<file path="config.mk">
export PLATFORM = asap7
export DESIGN_NAME = disp_scan_ctrl
export DESIGN_NICKNAME = d
export VERILOG_FILES = /design/src/rtl/disp_scan_ctrl.sv
export SDC_FILE = /design/constraint.sdc
export NUM_CORES = 1
export LEC_CHECK = 0
export ABC_AREA = 1
export BUFFER_PORTS_ARGS = -buffer_cell BUFx2_ASAP7_75t_R
export CELL_PAD_IN_SITES_DETAIL_PLACEMENT = 1
export CELL_PAD_IN_SITES_GLOBAL_PLACEMENT = 2
export CORE_MARGIN = 1
export CORE_UTILIZATION = 25
export CORNER = BC
export CTS_CLUSTER_DIAMETER = 5
export CTS_CLUSTER_SIZE = 14
export DETAILED_ROUTE_END_ITERATION = 8
export HOLD_SLACK_MARGIN = 3.0
export PLACE_DENSITY = 0.57
export SETUP_SLACK_MARGIN = 15.0
export SLEW_MARGIN = 40
export SYNTH_ARGS = -nofsm -noshare
export SYNTH_HDL_FRONTEND = slang
export SYNTH_SLANG_ARGS = --single-unit
</file>
<file path="constraint.sdc">
# times in ps, capacitances in fF
create_clock -name CLK_12_MHZ -period 240 [get_ports CLK_12_MHZ]
set_input_delay 72 -clock CLK_12_MHZ [delete_from_list [all_inputs] [get_ports CLK_12_MHZ]]
set_output_delay 72 -clock CLK_12_MHZ [all_outputs]
set_load 0.5 [all_outputs]
</file>
<file path="src/rtl/disp_scan_ctrl.sv">
// disp_scan_ctrl -- scan scheduler for a multiplexed seven-segment display.
//
// Holds two digit banks: a shadow bank written through a valid/ready port and
// an active bank that drives the display. A commit request copies the whole
// shadow bank into the active bank at the next frame end, so a frame never
// shows a mix of old and new digits. Brightness is a 16-phase PWM per digit slot.
//
// Optional feature macro: GHOST_BLANK_EN. When it is defined, the anodes are
// forced off for the first BLANK_CYCLES cycles of every slot (anti-ghosting).
//
// Ports:
//   CLK_12_MHZ      system clock
//   rst_n           asynchronous reset, active low
//   wr_valid        shadow write request
//   wr_ready        write accepted when wr_valid && wr_ready (low while a commit is pending)
//   wr_addr         digit index; indices >= SEGMENTS are accepted and dropped
//   wr_data         [3:0] hex, [4] dp, [5] blank
//   commit          1-cycle pulse: copy shadow to active at the next frame end
//   brightness      0 = 1/16 duty ... 15 = full duty, sampled at slot start
//   an              anode enables, active low, registered
//   hex_out         hex nibble of the current digit, registered
//   dp_out          decimal point of the current digit, registered
//   commit_pending  commit requested, not yet applied
//   frame_tick      1-cycle pulse after the last slot of a frame ends
module disp_scan_ctrl #(
  parameter int unsigned SEGMENTS     = 6,
  parameter int unsigned PWM_DIV      = 125,
  parameter int unsigned BLANK_CYCLES = 8
) (
  input  logic                CLK_12_MHZ,
  input  logic                rst_n,
  input  logic                wr_valid,
  output logic                wr_ready,
  input  logic [2:0]          wr_addr,
  input  logic [5:0]          wr_data,
  input  logic                commit,
  input  logic [3:0]          brightness,
  output logic [SEGMENTS-1:0] an,
  output logic [3:0]          hex_out,
  output logic                dp_out,
  output logic                commit_pending,
  output logic                frame_tick
);

  localparam int unsigned   DW         = (PWM_DIV > 1) ? $clog2(PWM_DIV) : 1;
  localparam logic [DW-1:0] DIV_LAST   = DW'(PWM_DIV - 1);
  localparam logic [DW-1:0] BLANK_N    = DW'(BLANK_CYCLES);
  localparam logic [2:0]    DIGIT_LAST = 3'(SEGMENTS - 1);
  localparam logic [3:0]    SEG_N      = 4'(SEGMENTS);
  // Reset/empty entry: hex 0, dp 0, blanked.
  localparam logic [5:0]    ENTRY_RST  = 6'b100000;

`ifdef GHOST_BLANK_EN
  localparam bit GHOST_EN = 1'b1;
`else
  localparam bit GHOST_EN = 1'b0;
`endif

  logic [DW-1:0] div_cnt;
  logic [3:0]    pwm_ph;
  logic [2:0]    digit;
  logic [3:0]    bri_q;

  logic [5:0] shadow [SEGMENTS];
  logic [5:0] active [SEGMENTS];

  logic                slot_start;
  logic                div_wrap;
  logic                slot_end;
  logic                frame_end;
  logic                dead_time;
  logic                lit;
  logic                wr_accept;
  logic [5:0]          cur;
  logic [SEGMENTS-1:0] an_next;

  assign wr_ready = ~commit_pending;

  always_comb begin
    slot_start = (div_cnt == '0) && (pwm_ph == '0);
    div_wrap   = (div_cnt == DIV_LAST);
    slot_end   = div_wrap && (pwm_ph == 4'hF);
    frame_end  = slot_end && (digit == DIGIT_LAST);
    cur        = active[digit];
    dead_time  = GHOST_EN && (pwm_ph == '0) && (div_cnt < BLANK_N);
    lit        = (pwm_ph <= bri_q) && !cur[5] && !dead_time;
    wr_accept  = wr_valid && wr_ready && ({1'b0, wr_addr} < SEG_N);
    an_next        = '1;
    an_next[digit] = ~lit;
  end

  // Scan counters: div_cnt -> pwm_ph -> digit.
  always_ff @(posedge CLK_12_MHZ or negedge rst_n) begin
    if (!rst_n) begin
      div_cnt <= '0;
      pwm_ph  <= '0;
      digit   <= '0;
      bri_q   <= '0;
    end else begin
      if (slot_start) begin
        bri_q <= brightness;
      end
      if (div_wrap) begin
        div_cnt <= '0;
        pwm_ph  <= pwm_ph + 4'd1;
        if (pwm_ph == 4'hF) begin
          digit <= (digit == DIGIT_LAST) ? '0 : digit + 3'd1;
        end
      end else begin
        div_cnt <= div_cnt + DW'(1);
      end
    end
  end

  // Commit handshake. A commit seen on the frame-end cycle while nothing is
  // pending arms the request for the following frame end.
  always_ff @(posedge CLK_12_MHZ or negedge rst_n) begin
    if (!rst_n) begin
      commit_pending <= 1'b0;
    end else if (frame_end && commit_pending) begin
      commit_pending <= 1'b0;
    end else if (commit && !commit_pending) begin
      commit_pending <= 1'b1;
    end
  end

  // Register banks. Writes are blocked while a commit is pending, so the
  // copy on frame end always sees a stable shadow bank.
  always_ff @(posedge CLK_12_MHZ or negedge rst_n) begin
    if (!rst_n) begin
      for (int unsigned i = 0; i < SEGMENTS; i++) begin
        shadow[i] <= ENTRY_RST;
        active[i] <= ENTRY_RST;
      end
    end else begin
      if (wr_accept) begin
        shadow[wr_addr] <= wr_data;
      end
      if (frame_end && commit_pending) begin
        for (int unsigned i = 0; i < SEGMENTS; i++) begin
          active[i] <= shadow[i];
        end
      end
    end
  end

  // Display outputs, one cycle behind the counters.
  always_ff @(posedge CLK_12_MHZ or negedge rst_n) begin
    if (!rst_n) begin
      an         <= '1;
      hex_out    <= '0;
      dp_out     <= 1'b0;
      frame_tick <= 1'b0;
    end else begin
      an         <= an_next;
      hex_out    <= cur[3:0];
      dp_out     <= cur[4];
      frame_tick <= frame_end;
    end
  end

endmodule

</file>
# ---- After elaboration in Yosys (flattened, before gate mapping)
# Cells that the tools add are included.
dict set report word_totals {
  regBits 103
  inputBits 17
  output_inout_bits 14
}
dict set report classes {
  n_addsub 3
  magnitude_cmp 7
  eq_ne 3
  mux 12
  bitwise_logic 6
  reduce_logical 16
}
# op n
set op_table {}
lappend op_table {{$bwmux W36} 1}
lappend op_table {{$bmux W6 S3} 1}
lappend op_table {{$demux W6 S3} 1}
lappend op_table {{$mux W6} 3}
lappend op_table {{$logic_and A1 B1 Y1} 10}
lappend op_table {{$ge A4 B4 Y1 const B} 2}
lappend op_table {{$not A3 Y4} 2}
lappend op_table {{$add A7 B1 Y7 const B} 1}
lappend op_table {{$eq A7 B7 Y1 const B} 1}
lappend op_table {{$logic_not A7 Y1} 1}
lappend op_table {{$mux W7} 1}
lappend op_table {{$not A6 Y6} 1}
lappend op_table {{$or A6 B6 Y6} 1}
lappend op_table {{$add A4 B1 Y4 const B} 1}
lappend op_table {{$eq A4 B4 Y1 const B} 1}
lappend op_table {{$le A4 B4 Y1} 1}
lappend op_table {{$logic_not A4 Y1} 1}
lappend op_table {{$lt A3 B4 Y1 const B} 1}
lappend op_table {{$lt A4 B1 Y1 const B} 1}
lappend op_table {{$add A3 B1 Y3 const B} 1}
lappend op_table {{$demux W1 S3} 1}
lappend op_table {{$eq A3 B3 Y1 const B} 1}
lappend op_table {{$ge A3 B1 Y1 const B} 1}
lappend op_table {{$lt A3 B3 Y1 const B} 1}
lappend op_table {{other kinds (6)} 10}

# ---- Logic depth before layout (Yosys ltp)
# Gate-level depths: netlist of the first run.
dict set report depth {
  depth_word 8
  ltp_mapped 7
}

# ---- Worst setup path before layout of the first run
# OpenSTA, ideal clock, no wires.
dict set report synth_path {
  kind {reg-to-reg}
  startpoint {register div_cnt[2]}
  endpoint {register active[10] in the netlist's numbering}
  setup_time_ps 15.0
  arrival_time_ps 182.7
  path_slack_ps 42.3
  stages_incl_launch_ff 8
  n_path_buf 1
  path_cell_list {DFFASRHQNx1 NOR2x2 NAND2x1 NOR3x2 NAND3x2 BUFx6f OAI21x1 NAND2x2}
}
dict set report synth_via {
  elab_chain_len 4
}
# element line_no
set synth_lines {}
lappend synth_lines {{from (decl)} 59} ;# logic [DW-1:0] div_cnt;
lappend synth_lines {{from (signal assigned)} 110} ;# div_cnt <= div_cnt + DW'(1);
lappend synth_lines {{$eq A7 B7 Y1} 81} ;# div_wrap = (div_cnt == DIV_LAST);
lappend synth_lines {{$logic_and A1 B1 Y1} 82} ;# slot_end = div_wrap && (pwm_ph == 4'hF);
lappend synth_lines {{$logic_and A1 B1 Y1} 83} ;# frame_end = slot_end && (digit == DIGIT_LAST);
lappend synth_lines {{$logic_and A1 B1 Y1} 139} ;# if (frame_end && commit_pending) begin
lappend synth_lines {{to (signal, indexed assignment)} 141} ;# active[i] <= shadow[i];
lappend synth_lines {{to (decl)} 65} ;# logic [5:0] active [SEGMENTS];
# No other way between the ends.
# A chain may end at the register's enable or synchronous reset.

# ---- Final worst setup path of the first run
dict set report layout_path {
  startpoint {register div_cnt[3]}
  endpoint {register active[20] in the netlist's numbering}
}
# Same word-level chain as after synthesis.

==> PnR_summary.wiki, run 1 <==
{| class="wikitable"
! Metric !! Value
|-
| Status || completed
|-
| Global Route Usage Sum || 4.708%
|-
| Most frequent cells in the layout || INVx1, DFFASRHQNx1, TIEHIx1
|-
| DR vias/cell || 5.646
|-
| Fin. Hold Viols || 0
|-
| Cells traversed along the worst timing path || NOR2x2 -> NAND2x1 -> NOR3x2 -> NAND3x2 -> BUFx6f -> OAI21x1 -> NAND2x1
|-
| Number of setup buffers added after CTS || 0
|-
| Half-perimeter wire length after placement || 1195 um
|-
| Buffer levels on the longest clock path || 2
|-
| Mean cell area of the mapped netlist || 0.1507 sq um
|-
| Final Net Count || 708
|-
| Worst max-slew margin expressed relative to the limit || 50.30%
|-
| Number of buffers created by CTS || 9
|-
| Hold Crit Class || primary input to async pin
|-
| Wire length of the first global-routing pass || 2420 um
|-
| Launch point of the worst path || div_cnt[3]$_DFF_PN0_
|-
| RSZ-0062 raised after global routing || no
|-
| Maximum clock frequency || 4686 MHz
|-
| Final Util || 29.18%
|-
| Type of destination of the critical path || flip-flop
|-
| Count of buffers inserted at the top-level ports || 30
|-
| Total length of routed wires || 1502 um
|-
| Final Critical Period || 213.4 ps
|-
| Top-Level Pins || 31
|-
| Cell Area, Synth || 82.76 sq um
|-
| Number of buffers and inverters on the critical path || 1
|-
| Pwr Total || 1.131 mW
|-
| Initial DRT Pass Iterations || 3
|-
| Largest net degree at the start of global routing || 38
|-
| CTS Root Buffer Type || BUFx4
|-
| Final cycle utilization of the critical path || 88.92%
|-
| Fillers || 1698
|-
| R2R cell count || 7
|-
| Die Width || 20.19 um
|-
| CTS tree || built
|-
| Register bit count reported by yosys || 103
|-
| Critical path's slowest cell || DFFASRHQNx1
|-
| Arr. time, crit path || 251 ps
|-
| Fraction of final layout cells sized beyond drive strength 1 || 20.11%
|-
| Setup tns final || 0 ps
|-
| Mapped Cells || 549
|-
| CP Depth || 7
|-
| Yosys warning total || 1
|-
| Diodes inserted || 0
|-
| Number of violations of the max-capacitance limit || 0
|-
| Skew final || 5.663 ps
|-
| Cell Int Power || 703.5 uW
|-
| Clock transition at the registers of the reported paths || 30 ps
|-
| Worst Path Class, Setup || flip-flop to flip-flop
|-
| # hold bufs at CTS || 0
|-
| Total number of vias || 4686
|-
| Largest voltage drop on the vdd net || 0.002877 V
|-
| Biggest fanout along the worst timing path || 22
|-
| Transition at the pin with the smallest max-transition slack || 159.0 ps
|-
| Starting DRC count in detailed routing || 54
|-
| Nature of the critical path startpoint || flip-flop
|-
| Net Sw Frac || 37.79%
|-
| Std-Cell Rows || 67
|-
| Power density relative to cell area || 11810 nW/um^2
|-
| Delay of the slowest cell on the worst path || 58 ps
|-
| Share of power burned in the clock network || 34.3%
|-
| Number of levels the H-tree was split into || 3
|-
| Remaining DRCs || 0
|-
| Synth-to-Final Area Change || 15.73%
|-
| Critical Path Most Common Cell || NAND2x1
|-
| Combinational share of power || 18.3%
|-
| Launching point of the worst reg2reg path || div_cnt[3]$_DFF_PN0_
|-
| Last weighted congestion value of the routability-driven placer || 0.5254
|-
| Skew-Pair Late Insertion Delay || 54 ps
|-
| Count of different cell masters after synthesis || 31
|-
| Data required time at the worst endpoint || 278 ps
|-
| Core area || 328.2 sq um
|-
| Sequential cell fraction of total power || 47.4%
|-
| Vert. Die Dim || 20.19 um
|-
| Initial standard-cell utilization of the core || 25.21%
|-
| Sequential element share of the synthesized area || 47.18%
|-
| Commonest non-fill, non-tap cell in the layout || INVx1
|-
| Post_cts resized || 0
|-
| Number of sinks driven by the clock tree || 103
|-
| Total setup violations reported at the end of the flow || 0
|-
| Number of pins with negative max-slew slack in the final report || 0
|-
| Cell family with most CP delay || simple AND/OR/NAND/NOR gates
|-
| Total Die Area || 407.8 sq um
|-
| Routed wire per std cell || 1.810 um
|-
| Leakage power figure || 45.71 nW
|-
| Number of nets with antenna violations after detailed routing || 0
|-
| Cell count after placement || 813
|-
| Number of non-filler instances in the completed layout || 830
|-
| Number of global-route vias before repair || 4489
|-
| Net load switching power || 427.3 uW
|-
| Global-route congestion overflow total || 0
|}
## worst paths after layout
kind                                          end  slack (ps)
setup / recovery           active[20]$_DFFE_PN0P_          27
hold / removal             shadow[14]$_DFFE_PN0P_          21
setup reg to reg           active[20]$_DFFE_PN0P_          27
hold reg to reg              bri_q[1]$_DFFE_PN0P_          43
max in group asynchronous    div_cnt[6]$_DFF_PN0_         132
min in group CLK_12_MHZ      bri_q[0]$_DFFE_PN0P_          30
## cells by family (layout without fill, tap and decap cells)
| logic type | after synthesis | in the layout | synth area share [%] |
|---|---|---|---|
| simple gates | 186 | 186 | 27.55 |
| buf+inv | 138 | 183 | 9.443 |
| compound gates | 118 | 118 | 15.19 |
| flops | 103 | 103 | 47.18 |
| xor+xnor | 3 | 3 | 0.5814 |
| other cells | 1 | 103 | 0.05285 |
## cell usage after synthesis (all sizes together)
library cell	count	area (sq um)
NOR3	3	0.8748
OR4	1	0.1166
DFFASRHQN	103	39.05
NAND3	46	8.952
AOI21	7	0.8165
AO22	11	1.443
TIEHI	1	0.04374
OA21	23	2.347
BUF	24	2.799
INV	114	5.016
OA211	2	0.2333
AND2	7	0.6124
AOI22	1	0.1458
OR5	6	0.6998
AO21	36	3.149
NOR2	42	3.732
OAI21	38	4.432
NAND2	61	5.919
XOR2	3	0.4811
AND3	13	1.254
OR2	5	0.4374
AND4	2	0.2041
## flip-flops by register name (all words and copies together), names as in the netlist
| register | flops |
|---|---|
| dp_out | 1 |
| frame_tick | 1 |
| commit_pending | 1 |
| bri_q | 4 |
| div_cnt | 7 |
| an | 6 |
| active | 36 |
| pwm_ph | 4 |
| shadow | 36 |
| hex_out | 4 |
| digit | 3 |
## worst register-to-register path, stage delays in order, from the launching register on
cell and delay (ps):
DFFASRHQNx1 58, NOR2x2 21, NAND2x1 21, NOR3x2 17
NAND3x2 23, BUFx6f 27, OAI21x1 19, NAND2x1 14
## power by group through the flow
stage          clock network [mW]  registers, mW  logic (mW)
6_report                    0.387          0.536       0.207
5_1_grt                     0.418          0.539       0.220
4_1_cts                     0.398          0.537       0.209
3_5_place_dp                    0          0.552       0.208
3_3_place_gp                    0          0.552       0.206
2_1_floorplan                   0          0.547       0.169
## through the flow
step	hold WS (ps)	setup WS, ps	cell area [sq um]
2_1_floorplan	38.90	42.32	87.22
3_3_place_gp	41.72	31.86	92.86
3_5_place_dp	41.89	28.71	92.86
5_1_grt	17.53	17.08	95.78
6_report	21.21	26.60	95.78
4_1_cts	21.14	20.92	95.69
## per-layer routing
| metal | wire length [um] | track usage [%] |
|---|---|---|
| M7 | 0 | 0 |
| M6 | 0 | 0 |
| M5 | 31 | 1.337 |
| M4 | 48 | 0.9654 |
| M3 | 701 | 8.835 |
| M2 | 721 | 11.93 |
## final cells by class
type	count	area, sq um	share of cell area (%)
clock buffer	9	0.9185	0.9591
clock inverter	7	1.910	1.994
inverter	114	5.030	5.252
multi-input combinational	307	35.85	37.43
sequential	103	39.05	40.77
tap	134	3.907	4.080
tie	103	4.505	4.704
timing repair buffer	53	4.607	4.810
Power figures use the tool's default switching activity.
==> run 2: changes to the inputs <==
--- a/config.mk
+++ b/config.mk
@@ -16,7 +16,7 @@
 export CTS_CLUSTER_SIZE = 14
 export DETAILED_ROUTE_END_ITERATION = 8
 export HOLD_SLACK_MARGIN = 3.0
-export PLACE_DENSITY = 0.57
+export PLACE_DENSITY = 0.59
 export SETUP_SLACK_MARGIN = 15.0
 export SLEW_MARGIN = 40
 export SYNTH_ARGS = -nofsm -noshare
==> constraint.sdc (replaced) <==
# times in ps, capacitances in fF
create_clock -name CLK_12_MHZ -period 190 [get_ports CLK_12_MHZ]
set_input_delay 57 -clock CLK_12_MHZ [delete_from_list [all_inputs] [get_ports CLK_12_MHZ]]
set_output_delay 57 -clock CLK_12_MHZ [all_outputs]
set_load 0.5 [all_outputs]
==> run 2 against run 1 <==
Compared with the run above: the flow now finishes with violations (negative setup slack); sequential power rose by 26%; global-route usage increased by 0.73 points; flip-flop and latch count is the same.
==> PnR_summary.wiki, run 2 (synthesized netlist as in run 1, its figures left out) <==
{| class="wikitable"
! Metric !! Value
|-
| Skew-Pair Late Insertion Delay || 52 ps (was 54 ps)
|-
| Initial standard-cell utilization of the core || 25.21% (unchanged)
|-
| Number of sinks driven by the clock tree || 103 (unchanged)
|-
| Combinational share of power || 20.8% (was 18.3%)
|-
| Count of buffers inserted at the top-level ports || 30 (unchanged)
|-
| Largest voltage drop on the vdd net || 0.003600 V (was 0.002877 V)
|-
| Wire length of the first global-routing pass || 2769 um (was 2420 um)
|-
| Clock transition at the registers of the reported paths || 23 ps (was 30 ps)
|-
| Initial DRT Pass Iterations || 2 (was 3)
|-
| Half-perimeter wire length after placement || 1228 um (was 1195 um)
|-
| Die Width || 20.19 um (unchanged)
|-
| Total Die Area || 407.8 sq um (unchanged)
|-
| Number of global-route vias before repair || 5129 (was 4489)
|-
| Skew final || 4.238 ps (was 5.663 ps)
|-
| Cell count after placement || 829 (was 813)
|-
| Net Sw Frac || 36.01% (was 37.79%)
|-
| Number of buffers created by CTS || 9 (unchanged)
|-
| Vert. Die Dim || 20.19 um (unchanged)
|-
| Delay of the slowest cell on the worst path || 48 ps (was 58 ps)
|-
| Remaining DRCs || 0 (unchanged)
|-
| Largest net degree at the start of global routing || 39 (was 38)
|-
| Critical path's slowest cell || DFFASRHQNx1 (unchanged)
|-
| Final cycle utilization of the critical path || 100.3%
|-
| Net load switching power || 538.1 uW (was 427.3 uW)
|-
| Data required time at the worst endpoint || 133 ps (was 278 ps)
|-
| Worst Path Class, Setup || flip-flop to output port (was flip-flop to flip-flop)
|-
| Synth-to-Final Area Change || 29.40% (was 15.73%)
|-
| Global-route congestion overflow total || 0 (unchanged)
|-
| Hold Crit Class || primary input to async pin (unchanged)
|-
| Cell Int Power || 956.2 uW (was 703.5 uW)
|-
| Type of destination of the critical path || output port (was flip-flop)
|-
| Number of violations of the max-capacitance limit || 0 (unchanged)
|-
| Violated checks || negative setup slack
|-
| Final Util || 32.63% (was 29.18%)
|-
| Fin. Hold Viols || 0 (unchanged)
|-
| Number of pins with negative max-slew slack in the final report || 0 (unchanged)
|-
| CTS tree || built (unchanged)
|-
| PnR worst setup slack || -0.4968 ps (was 26.60 ps)
|-
| Final Net Count || 766 (was 708)
|-
| Critical Path Most Common Cell || BUFx3 (was NAND2x1)
|-
| Total number of vias || 5092 (was 4686)
|-
| Global Route Usage Sum || 5.442% (was 4.708%)
|-
| Share of power burned in the clock network || 33.9% (was 34.3%)
|-
| FF/Latch Area || 39.05 sq um (unchanged)
|-
| Worst reg2reg setup slack || 4 ps (was 27 ps)
|-
| Leakage power figure || 64.41 nW (was 45.71 nW)
|-
| Routed wire per std cell || 1.923 um (was 1.810 um)
|-
| Power density relative to cell area || 13950 nW/um^2 (was 11810 nW/um^2)
|-
| Top-Level Pins || 31 (unchanged)
|-
| Fillers || 1756 (was 1698)
|-
| Sequential cell fraction of total power || 45.3% (was 47.4%)
|-
| Maximum clock frequency || 5249 MHz
|-
| Most frequent cells in the layout || INVx1, DFFASRHQNx1, TIEHIx1 (unchanged)
|-
| Core area || 328.2 sq um (unchanged)
|-
| Worst max-slew margin expressed relative to the limit || 69.77% (was 50.30%)
|-
| Starting DRC count in detailed routing || 84 (was 54)
|-
| Std-Cell Rows || 67 (unchanged)
|-
| Final Critical Period || 190.5 ps
|-
| Number of non-filler instances in the completed layout || 888 (was 830)
|-
| Cells traversed along the worst timing path || BUFx3 -> INVx3 -> BUFx3 (was NOR2x2 -> NAND2x1 -> NOR3x2 -> NAND3x2 -> BUFx6f -> OAI21x1 -> NAND2x1)
|-
| Fraction of final layout cells sized beyond drive strength 1 || 30.37% (was 20.11%)
|-
| Arr. time, crit path || 134 ps (was 251 ps)
|-
| Number of nets with antenna violations after detailed routing || 0 (unchanged)
|-
| Total setup violations reported at the end of the flow || 1 (was 0)
|-
| Buffer levels on the longest clock path || 2 (unchanged)
|-
| Status || finished, violations left (was completed)
|-
| Number of levels the H-tree was split into || 3 (unchanged)
|-
| Biggest fanout along the worst timing path || 2 (was 22)
|-
| Total length of routed wires || 1708 um (was 1502 um)
|-
| Area taken by multi-input logic gates || 39.48 sq um (was 35.85 sq um)
|-
| DR vias/cell || 5.734 (was 5.646)
|-
| Largest registers in the final layout || active (36), shadow (36), div_cnt (7) (unchanged)
|-
| CTS Root Buffer Type || BUFx4 (unchanged)
|-
| Last weighted congestion value of the routability-driven placer || 0.5164 (was 0.5254)
|-
| Diodes inserted || 0 (unchanged)
|-
| Nature of the critical path startpoint || flip-flop (unchanged)
|-
| Commonest non-fill, non-tap cell in the layout || INVx1 (unchanged)
|-
| Transition at the pin with the smallest max-transition slack || 96.74 ps (was 159.0 ps)
|-
| RSZ-0062 raised after global routing || yes (was no)
|}
-- run 2: power by group through the flow --
stage          Clock (mW)  Combinational [mW]  Sequential [mW]
2_1_floorplan           0               0.234            0.692
3_3_place_gp            0               0.287            0.695
3_5_place_dp            0               0.290            0.696
4_1_cts             0.524               0.312            0.677
5_1_grt             0.546               0.329            0.681
6_report            0.506               0.311            0.677
-- run 2: path summary, 6_finish.rpt --
check	endpoint	cells after the start	from
max in group asynchronous	shadow[10]$_DFFE_PN0P_	4	rst_n
max	commit_pending	3	commit_pending$_DFFE_PN0P_
min reg2reg	bri_q[1]$_DFFE_PN0P_	1	bri_q[1]$_DFFE_PN0P_
max reg2reg	active[15]$_DFFE_PN0P_	8	div_cnt[5]$_DFF_PN0_
min	shadow[16]$_DFFE_PN0P_	2	rst_n
min in group CLK_12_MHZ	bri_q[3]$_DFFE_PN0P_	3	brightness[3]
-- run 2: what timing repair did --
item / in CTS / in global routing
cloned: 11 / 0
hold endpoints to repair: 2 / 0
hold buffers: 1 / 0
setup buffers: 20 / 11
pin swaps: 44 / 28
resized for setup: 55 / 19
setup endpoints to repair: 46 / 99
-- run 2: critical path, delay by kind of cell (launching register included) --
family                 cells  cell delay [ps]
DFF                        1               48
buffers and inverters      3               36
-- run 2: routing by layer --
| metal | wire length, um | part of all wire (%) | track usage, % |
|---|---|---|---|
| M7 | 0 | 0 | 0 |
| M6 | 0 | 0 | 0 |
| M5 | 36 | 2.1 | 1.596 |
| M4 | 53 | 3.1 | 1.004 |
| M3 | 869 | 51 | 11.23 |
| M2 | 748 | 44 | 12.63 |
-- run 2: area by class of cell --
class | count | share of cell area (%)
tap | 134 | 3.649
clock buffer | 12 | 1.402
clock inverter | 4 | 0.5582
tie | 103 | 4.207
sequential | 103 | 36.46
multi-input combinational | 307 | 36.87
timing repair buffer | 111 | 12.14
inverter | 114 | 4.711
-- run 2: through the flow --
step | total power, mW | hold WS [ps] | cell area (sq um) | setup slack [ps] | TNS (ps)
final | 1.494 | 8.321 | 107.1 | -0.4968 | -0.4968
after global routing | 1.556 | 3.868 | 107.1 | -8.050 | -25.09
after CTS | 1.513 | 5.102 | 105.6 | -4.057 | -5.315
after detailed placement | 0.9856 | 42.87 | 96.94 | 3.493 | 0
after global placement | 0.9819 | 41.49 | 96.94 | 5.236 | 0
after floorplan | 0.9255 | 31.21 | 89.43 | -4.407 | -93.50
==> run 3: changes to the inputs <==
--- a/config.mk
+++ b/config.mk
@@ -5,7 +5,6 @@
 export SDC_FILE = /design/constraint.sdc
 export NUM_CORES = 1
 export LEC_CHECK = 0
-export ABC_AREA = 1
 export BUFFER_PORTS_ARGS = -buffer_cell BUFx2_ASAP7_75t_R
 export CELL_PAD_IN_SITES_DETAIL_PLACEMENT = 1
 export CELL_PAD_IN_SITES_GLOBAL_PLACEMENT = 2
==> run 3 against run 2 <==
Compared with the run above: the run still ends with negative setup slack unresolved; global-route usage barely moved; setup slack lost 17 ps; register-to-register slack got worse by 21 ps; final area down 19%; power fell by 19%; critical path type is now flip-flop to flip-flop.
==> PnR_summary.wiki, run 3 <==
{| class="wikitable"
! Metric !! Value
|-
| Status || finished, violations left (unchanged)
|-
| Violated checks || negative setup slack (unchanged)
|-
| Routed wire per std cell || 2.090 um (was 1.923 um)
|-
| Number of pins with negative max-slew slack in the final report || 0 (unchanged)
|-
| Synth-to-Final Area Change || 26.37% (was 29.40%)
|-
| PnR worst setup slack || -17.43 ps (was -0.4968 ps)
|-
| Top-Level Pins || 31 (unchanged)
|-
| Skew final || 4.284 ps (was 4.238 ps)
|-
| GR M2 Demand/Resource || 13.89% (was 12.63%)
|-
| Fraction of final layout cells sized beyond drive strength 1 || 36.56% (was 30.37%)
|-
| Number of nets with antenna violations after detailed routing || 0 (unchanged)
|-
| Buffer levels on the longest clock path || 2 (unchanged)
|-
| Final cycle utilization of the critical path || 109.2% (was 100.3%)
|-
| Power density relative to cell area || 13840 nW/um^2 (was 13950 nW/um^2)
|-
| Global-route congestion overflow total || 0 (unchanged)
|-
| Worst hold start || brightness[0]
|-
| Fraction of post-synthesis cell area in the top cell type by area || 56.68% (was 47.18%)
|-
| M4 usage in global routing || 1.212% (was 1.004%)
|-
| Final Util || 31.99% (was 32.63%)
|-
| RSZ-0062 raised after global routing || yes (unchanged)
|-
| Cell with the most instances after synthesis || DFFASRHQNx1 (was INVx1)
|-
| Global routing usage on M3 || 10.22% (was 11.23%)
|-
| Launch point of the worst path || div_cnt[5]$_DFF_PN0_ (was commit_pending$_DFFE_PN0P_)
|-
| Wire length of the first global-routing pass || 2347 um (was 2769 um)
|-
| Initial standard-cell utilization of the core || 25.31% (was 25.21%)
|-
| Count of buffers inserted at the top-level ports || 30 (unchanged)
|-
| Sequential element share of the synthesized area || 56.68% (was 47.18%)
|-
| Number of violations of the max-capacitance limit || 0 (unchanged)
|-
| Mapped Cells || 426 (was 549)
|-
| Transition at the pin with the smallest max-transition slack || 182.0 ps (was 96.74 ps)
|-
| CTS Root Buffer Type || BUFx4 (unchanged)
|-
| Std-Cell Rows || 61 (was 67)
|-
| Count of different cell masters after synthesis || 31 (unchanged)
|-
| Initial DRT Pass Iterations || 4 (was 2)
|-
| Nature of the critical path startpoint || flip-flop (unchanged)
|-
| # hold bufs at CTS || 0 (was 1)
|-
| Vert. Die Dim || 18.60 um (was 20.19 um)
|-
| Core area || 272.2 sq um (was 328.2 sq um)
|-
| Cell Area, Synth || 68.89 sq um (was 82.76 sq um)
|-
| Leakage power figure || 51.32 nW (was 64.41 nW)
|-
| Maximum clock frequency || 4821 MHz (was 5249 MHz)
|-
| Most frequently used flop master after synthesis || DFFASRHQNx1 (unchanged)
|-
| Fillers || 1448 (was 1756)
|-
| Largest voltage drop on the vdd net || 0.005473 V (was 0.003600 V)
|-
| Fin. Hold Viols || 0 (unchanged)
|-
| Global Route Usage Sum || 5.412% (was 5.442%)
|-
| Cells traversed along the worst timing path || OR5x1 -> OR4x2 -> OR3x2 -> BUFx6f -> AND2x2 -> AOI21x1 (was BUFx3 -> INVx3 -> BUFx3)
|-
| Final Critical Period || 207.4 ps (was 190.5 ps)
|-
| Async set-reset flop share out of synthesis || 100.0% (unchanged)
|-
| Launching point of the worst reg2reg path || div_cnt[5]$_DFF_PN0_ (unchanged)
|-
| WL M4 || 59 um (was 53 um)
|-
| Total Die Area || 346.0 sq um (was 407.8 sq um)
|-
| Skew-Pair Late Insertion Delay || 51 ps (was 52 ps)
|-
| Post-place setup slack || -15.18 ps (was 3.493 ps)
|-
| Total length of routed wires || 1530 um (was 1708 um)
|-
| DR vias/cell || 5.967 (was 5.734)
|-
| Last weighted congestion value of the routability-driven placer || 0.5409 (was 0.5164)
|-
| Starting DRC count in detailed routing || 64 (was 84)
|-
| Number of levels the H-tree was split into || 3 (unchanged)
|-
| Critical path's slowest cell || DFFASRHQNx1 (unchanged)
|-
| Total setup violations reported at the end of the flow || 37 (was 1)
|-
| Highest-utilization routing layer at the global route stage || M2 (unchanged)
|-
| Largest net degree at the start of global routing || 104 (was 39)
|-
| Total length of routed M3 wires || 734 um (was 869 um)
|-
| Die Width || 18.60 um (was 20.19 um)
|-
| Half-perimeter wire length after placement || 1043 um (was 1228 um)
|-
| Largest registers in the final layout || active (36), shadow (36), div_cnt (7) (unchanged)
|-
| Biggest fanout along the worst timing path || 14 (was 2)
|-
| Delay of the slowest cell on the worst path || 46 ps (was 48 ps)
|-
| Most frequent cells in the layout || DFFASRHQNx1, TIEHIx1, NAND2x1 (was INVx1, DFFASRHQNx1, TIEHIx1)
|-
| Cell types with the highest counts after synthesis || DFFASRHQNx1, NAND2x1, OA21x2 (was INVx1, DFFASRHQNx1, NAND2x1)
|-
| Synth top area cells || DFFASRHQNx1, NAND2x1, OA21x2, AOI21x1, AND2x2 (was DFFASRHQNx1, NAND3x1, INVx1, NAND2x1, OAI21x1)
|-
| Dominant cell type by area after synthesis || DFFASRHQNx1 (unchanged)
|-
| Arr. time, crit path || 244 ps (was 134 ps)
|-
| Number of buffers created by CTS || 9 (unchanged)
|-
| Hold Crit Class || primary input to flip-flop (was primary input to async pin)
|-
| Data required time at the worst endpoint || 226 ps (was 133 ps)
|-
| Type of destination of the critical path || flip-flop (was output port)
|-
| Worst Path Class, Setup || flip-flop to flip-flop (was flip-flop to output port)
|-
| Diodes inserted || 0 (unchanged)
|-
| Register bit count reported by yosys || 103 (unchanged)
|-
| Number of global-route vias before repair || 4228 (was 5129)
|-
| Yosys warning total || 1 (unchanged)
|-
| Total number of vias || 4368 (was 5092)
|-
| Worst max-slew margin expressed relative to the limit || 43.13% (was 69.77%)
|-
| Remaining DRCs || 0 (unchanged)
|-
| Mean cell area of the mapped netlist || 0.1617 sq um (was 0.1507 sq um)
|-
| Detailed-routing wirelength on M2 || 709 um (was 748 um)
|-
| Number of sinks driven by the clock tree || 103 (unchanged)
|-
| Final Net Count || 622 (was 766)
|-
| Clock transition at the registers of the reported paths || 24 ps (was 23 ps)
|-
| CTS tree || built (unchanged)
|}
[run 3: changes by cell type after synthesis, sizes merged, moves of 9 or more]
cell	change
OAI21	-27
AO21	-26
AOI21	+24
NOR2	-34
NAND2	+10
INV	-83
AND2	+28
OR3	+9
OA21	+22
NAND3	-46
AO22	-9
[run 3: metal layers]
| layer | share of wire [%] | up-vias |
|---|---|---|
| M4 | 3.9 | 25 |
| M7 | 0 | - |
| M3 | 48 | 127 |
| M5 | 1.8 | 0 |
| M2 | 46 | 2557 |
| M6 | 0 | 0 |
| M1 | - | 1659 |
[run 3: logic make-up (layout without fill, tap and decap cells)]
group	count (synthesis)	count (layout)	share of synthesized area [%]
buf+inv	54	136	4.571
compound gates	112	112	17.76
xor+xnor	5	5	1.164
other cells	1	103	0.06349
simple gates	151	151	19.77
flops	103	103	56.68
[run 3: path summary, 6_finish.rpt]
kind	to	slack, ps	cells past startpoint
setup / recovery	active[32]$_DFFE_PN0P_	-17	6
hold / removal	bri_q[0]$_DFFE_PN0P_	15	2
setup reg to reg	active[32]$_DFFE_PN0P_	-17	6
min in group asynchronous	pwm_ph[1]$_DFFE_PN0P_	17	2
max in group asynchronous	active[34]$_DFFE_PN0P_	91	3
hold reg to reg	active[31]$_DFFE_PN0P_	40	1
[run 3: cell type report]
type                            count  area, sq um  share of cell area, %
Clock buffer                       12        1.560                  1.792
Inverter                           31        1.429                  1.641
Tie cell                          103        4.505                  5.175
Timing Repair Buffer               89        8.967                  10.30
Tap cell                          122        3.558                  4.086
Clock inverter                      4       0.3937                 0.4522
Sequential cell                   103        39.05                  44.85
Multi-Input combinational cell    268        27.60                  31.70
[run 3: repair_timing]
| action | in CTS | in global routing |
|---|---|---|
| hold endpoints to repair | 0 | 0 |
| gates resized for setup | 17 | 16 |
| setup endpoints to repair | 59 | 89 |
| cloned | 2 | 3 |
| setup buffers | 14 | 1 |
| pin swaps | 12 | 11 |
[run 3: where the power goes]
group	switching, mW	internal, mW	total [mW]	leakage, nW
Clock	0.293	0.225	0.518	1.60
Combinational	0.0536	0.0342	0.0878	38.0
Sequential	0.0168	0.582	0.599	11.7
[run 3: worst max-delay path: cells and delay by family, from the launching register on]
kind / cells / cell delay, ps
flops: 1 / 46
compound gates: 1 / 8
buf+inv: 1 / 19
simple gates: 4 / 118
[run 3: per-stage QoR]
step / area (sq um) / instances / total power, mW / hold slack (ps) / setup TNS, ps
final: 87.06 / 732 / 1.205 / 15.24 / -507.7
after global routing: 87.06 / 732 / 1.244 / 12.23 / -683.2
after CTS: 85.67 / 728 / 1.213 / 13.48 / -522.3
after detailed placement: 81.69 / 696 / 0.7003 / 40.67 / -446.7
after global placement: 81.69 / 696 / 0.6991 / 40.95 / -361.5
after floorplan: 73.45 / 528 / 0.6608 / 31.21 / -1264
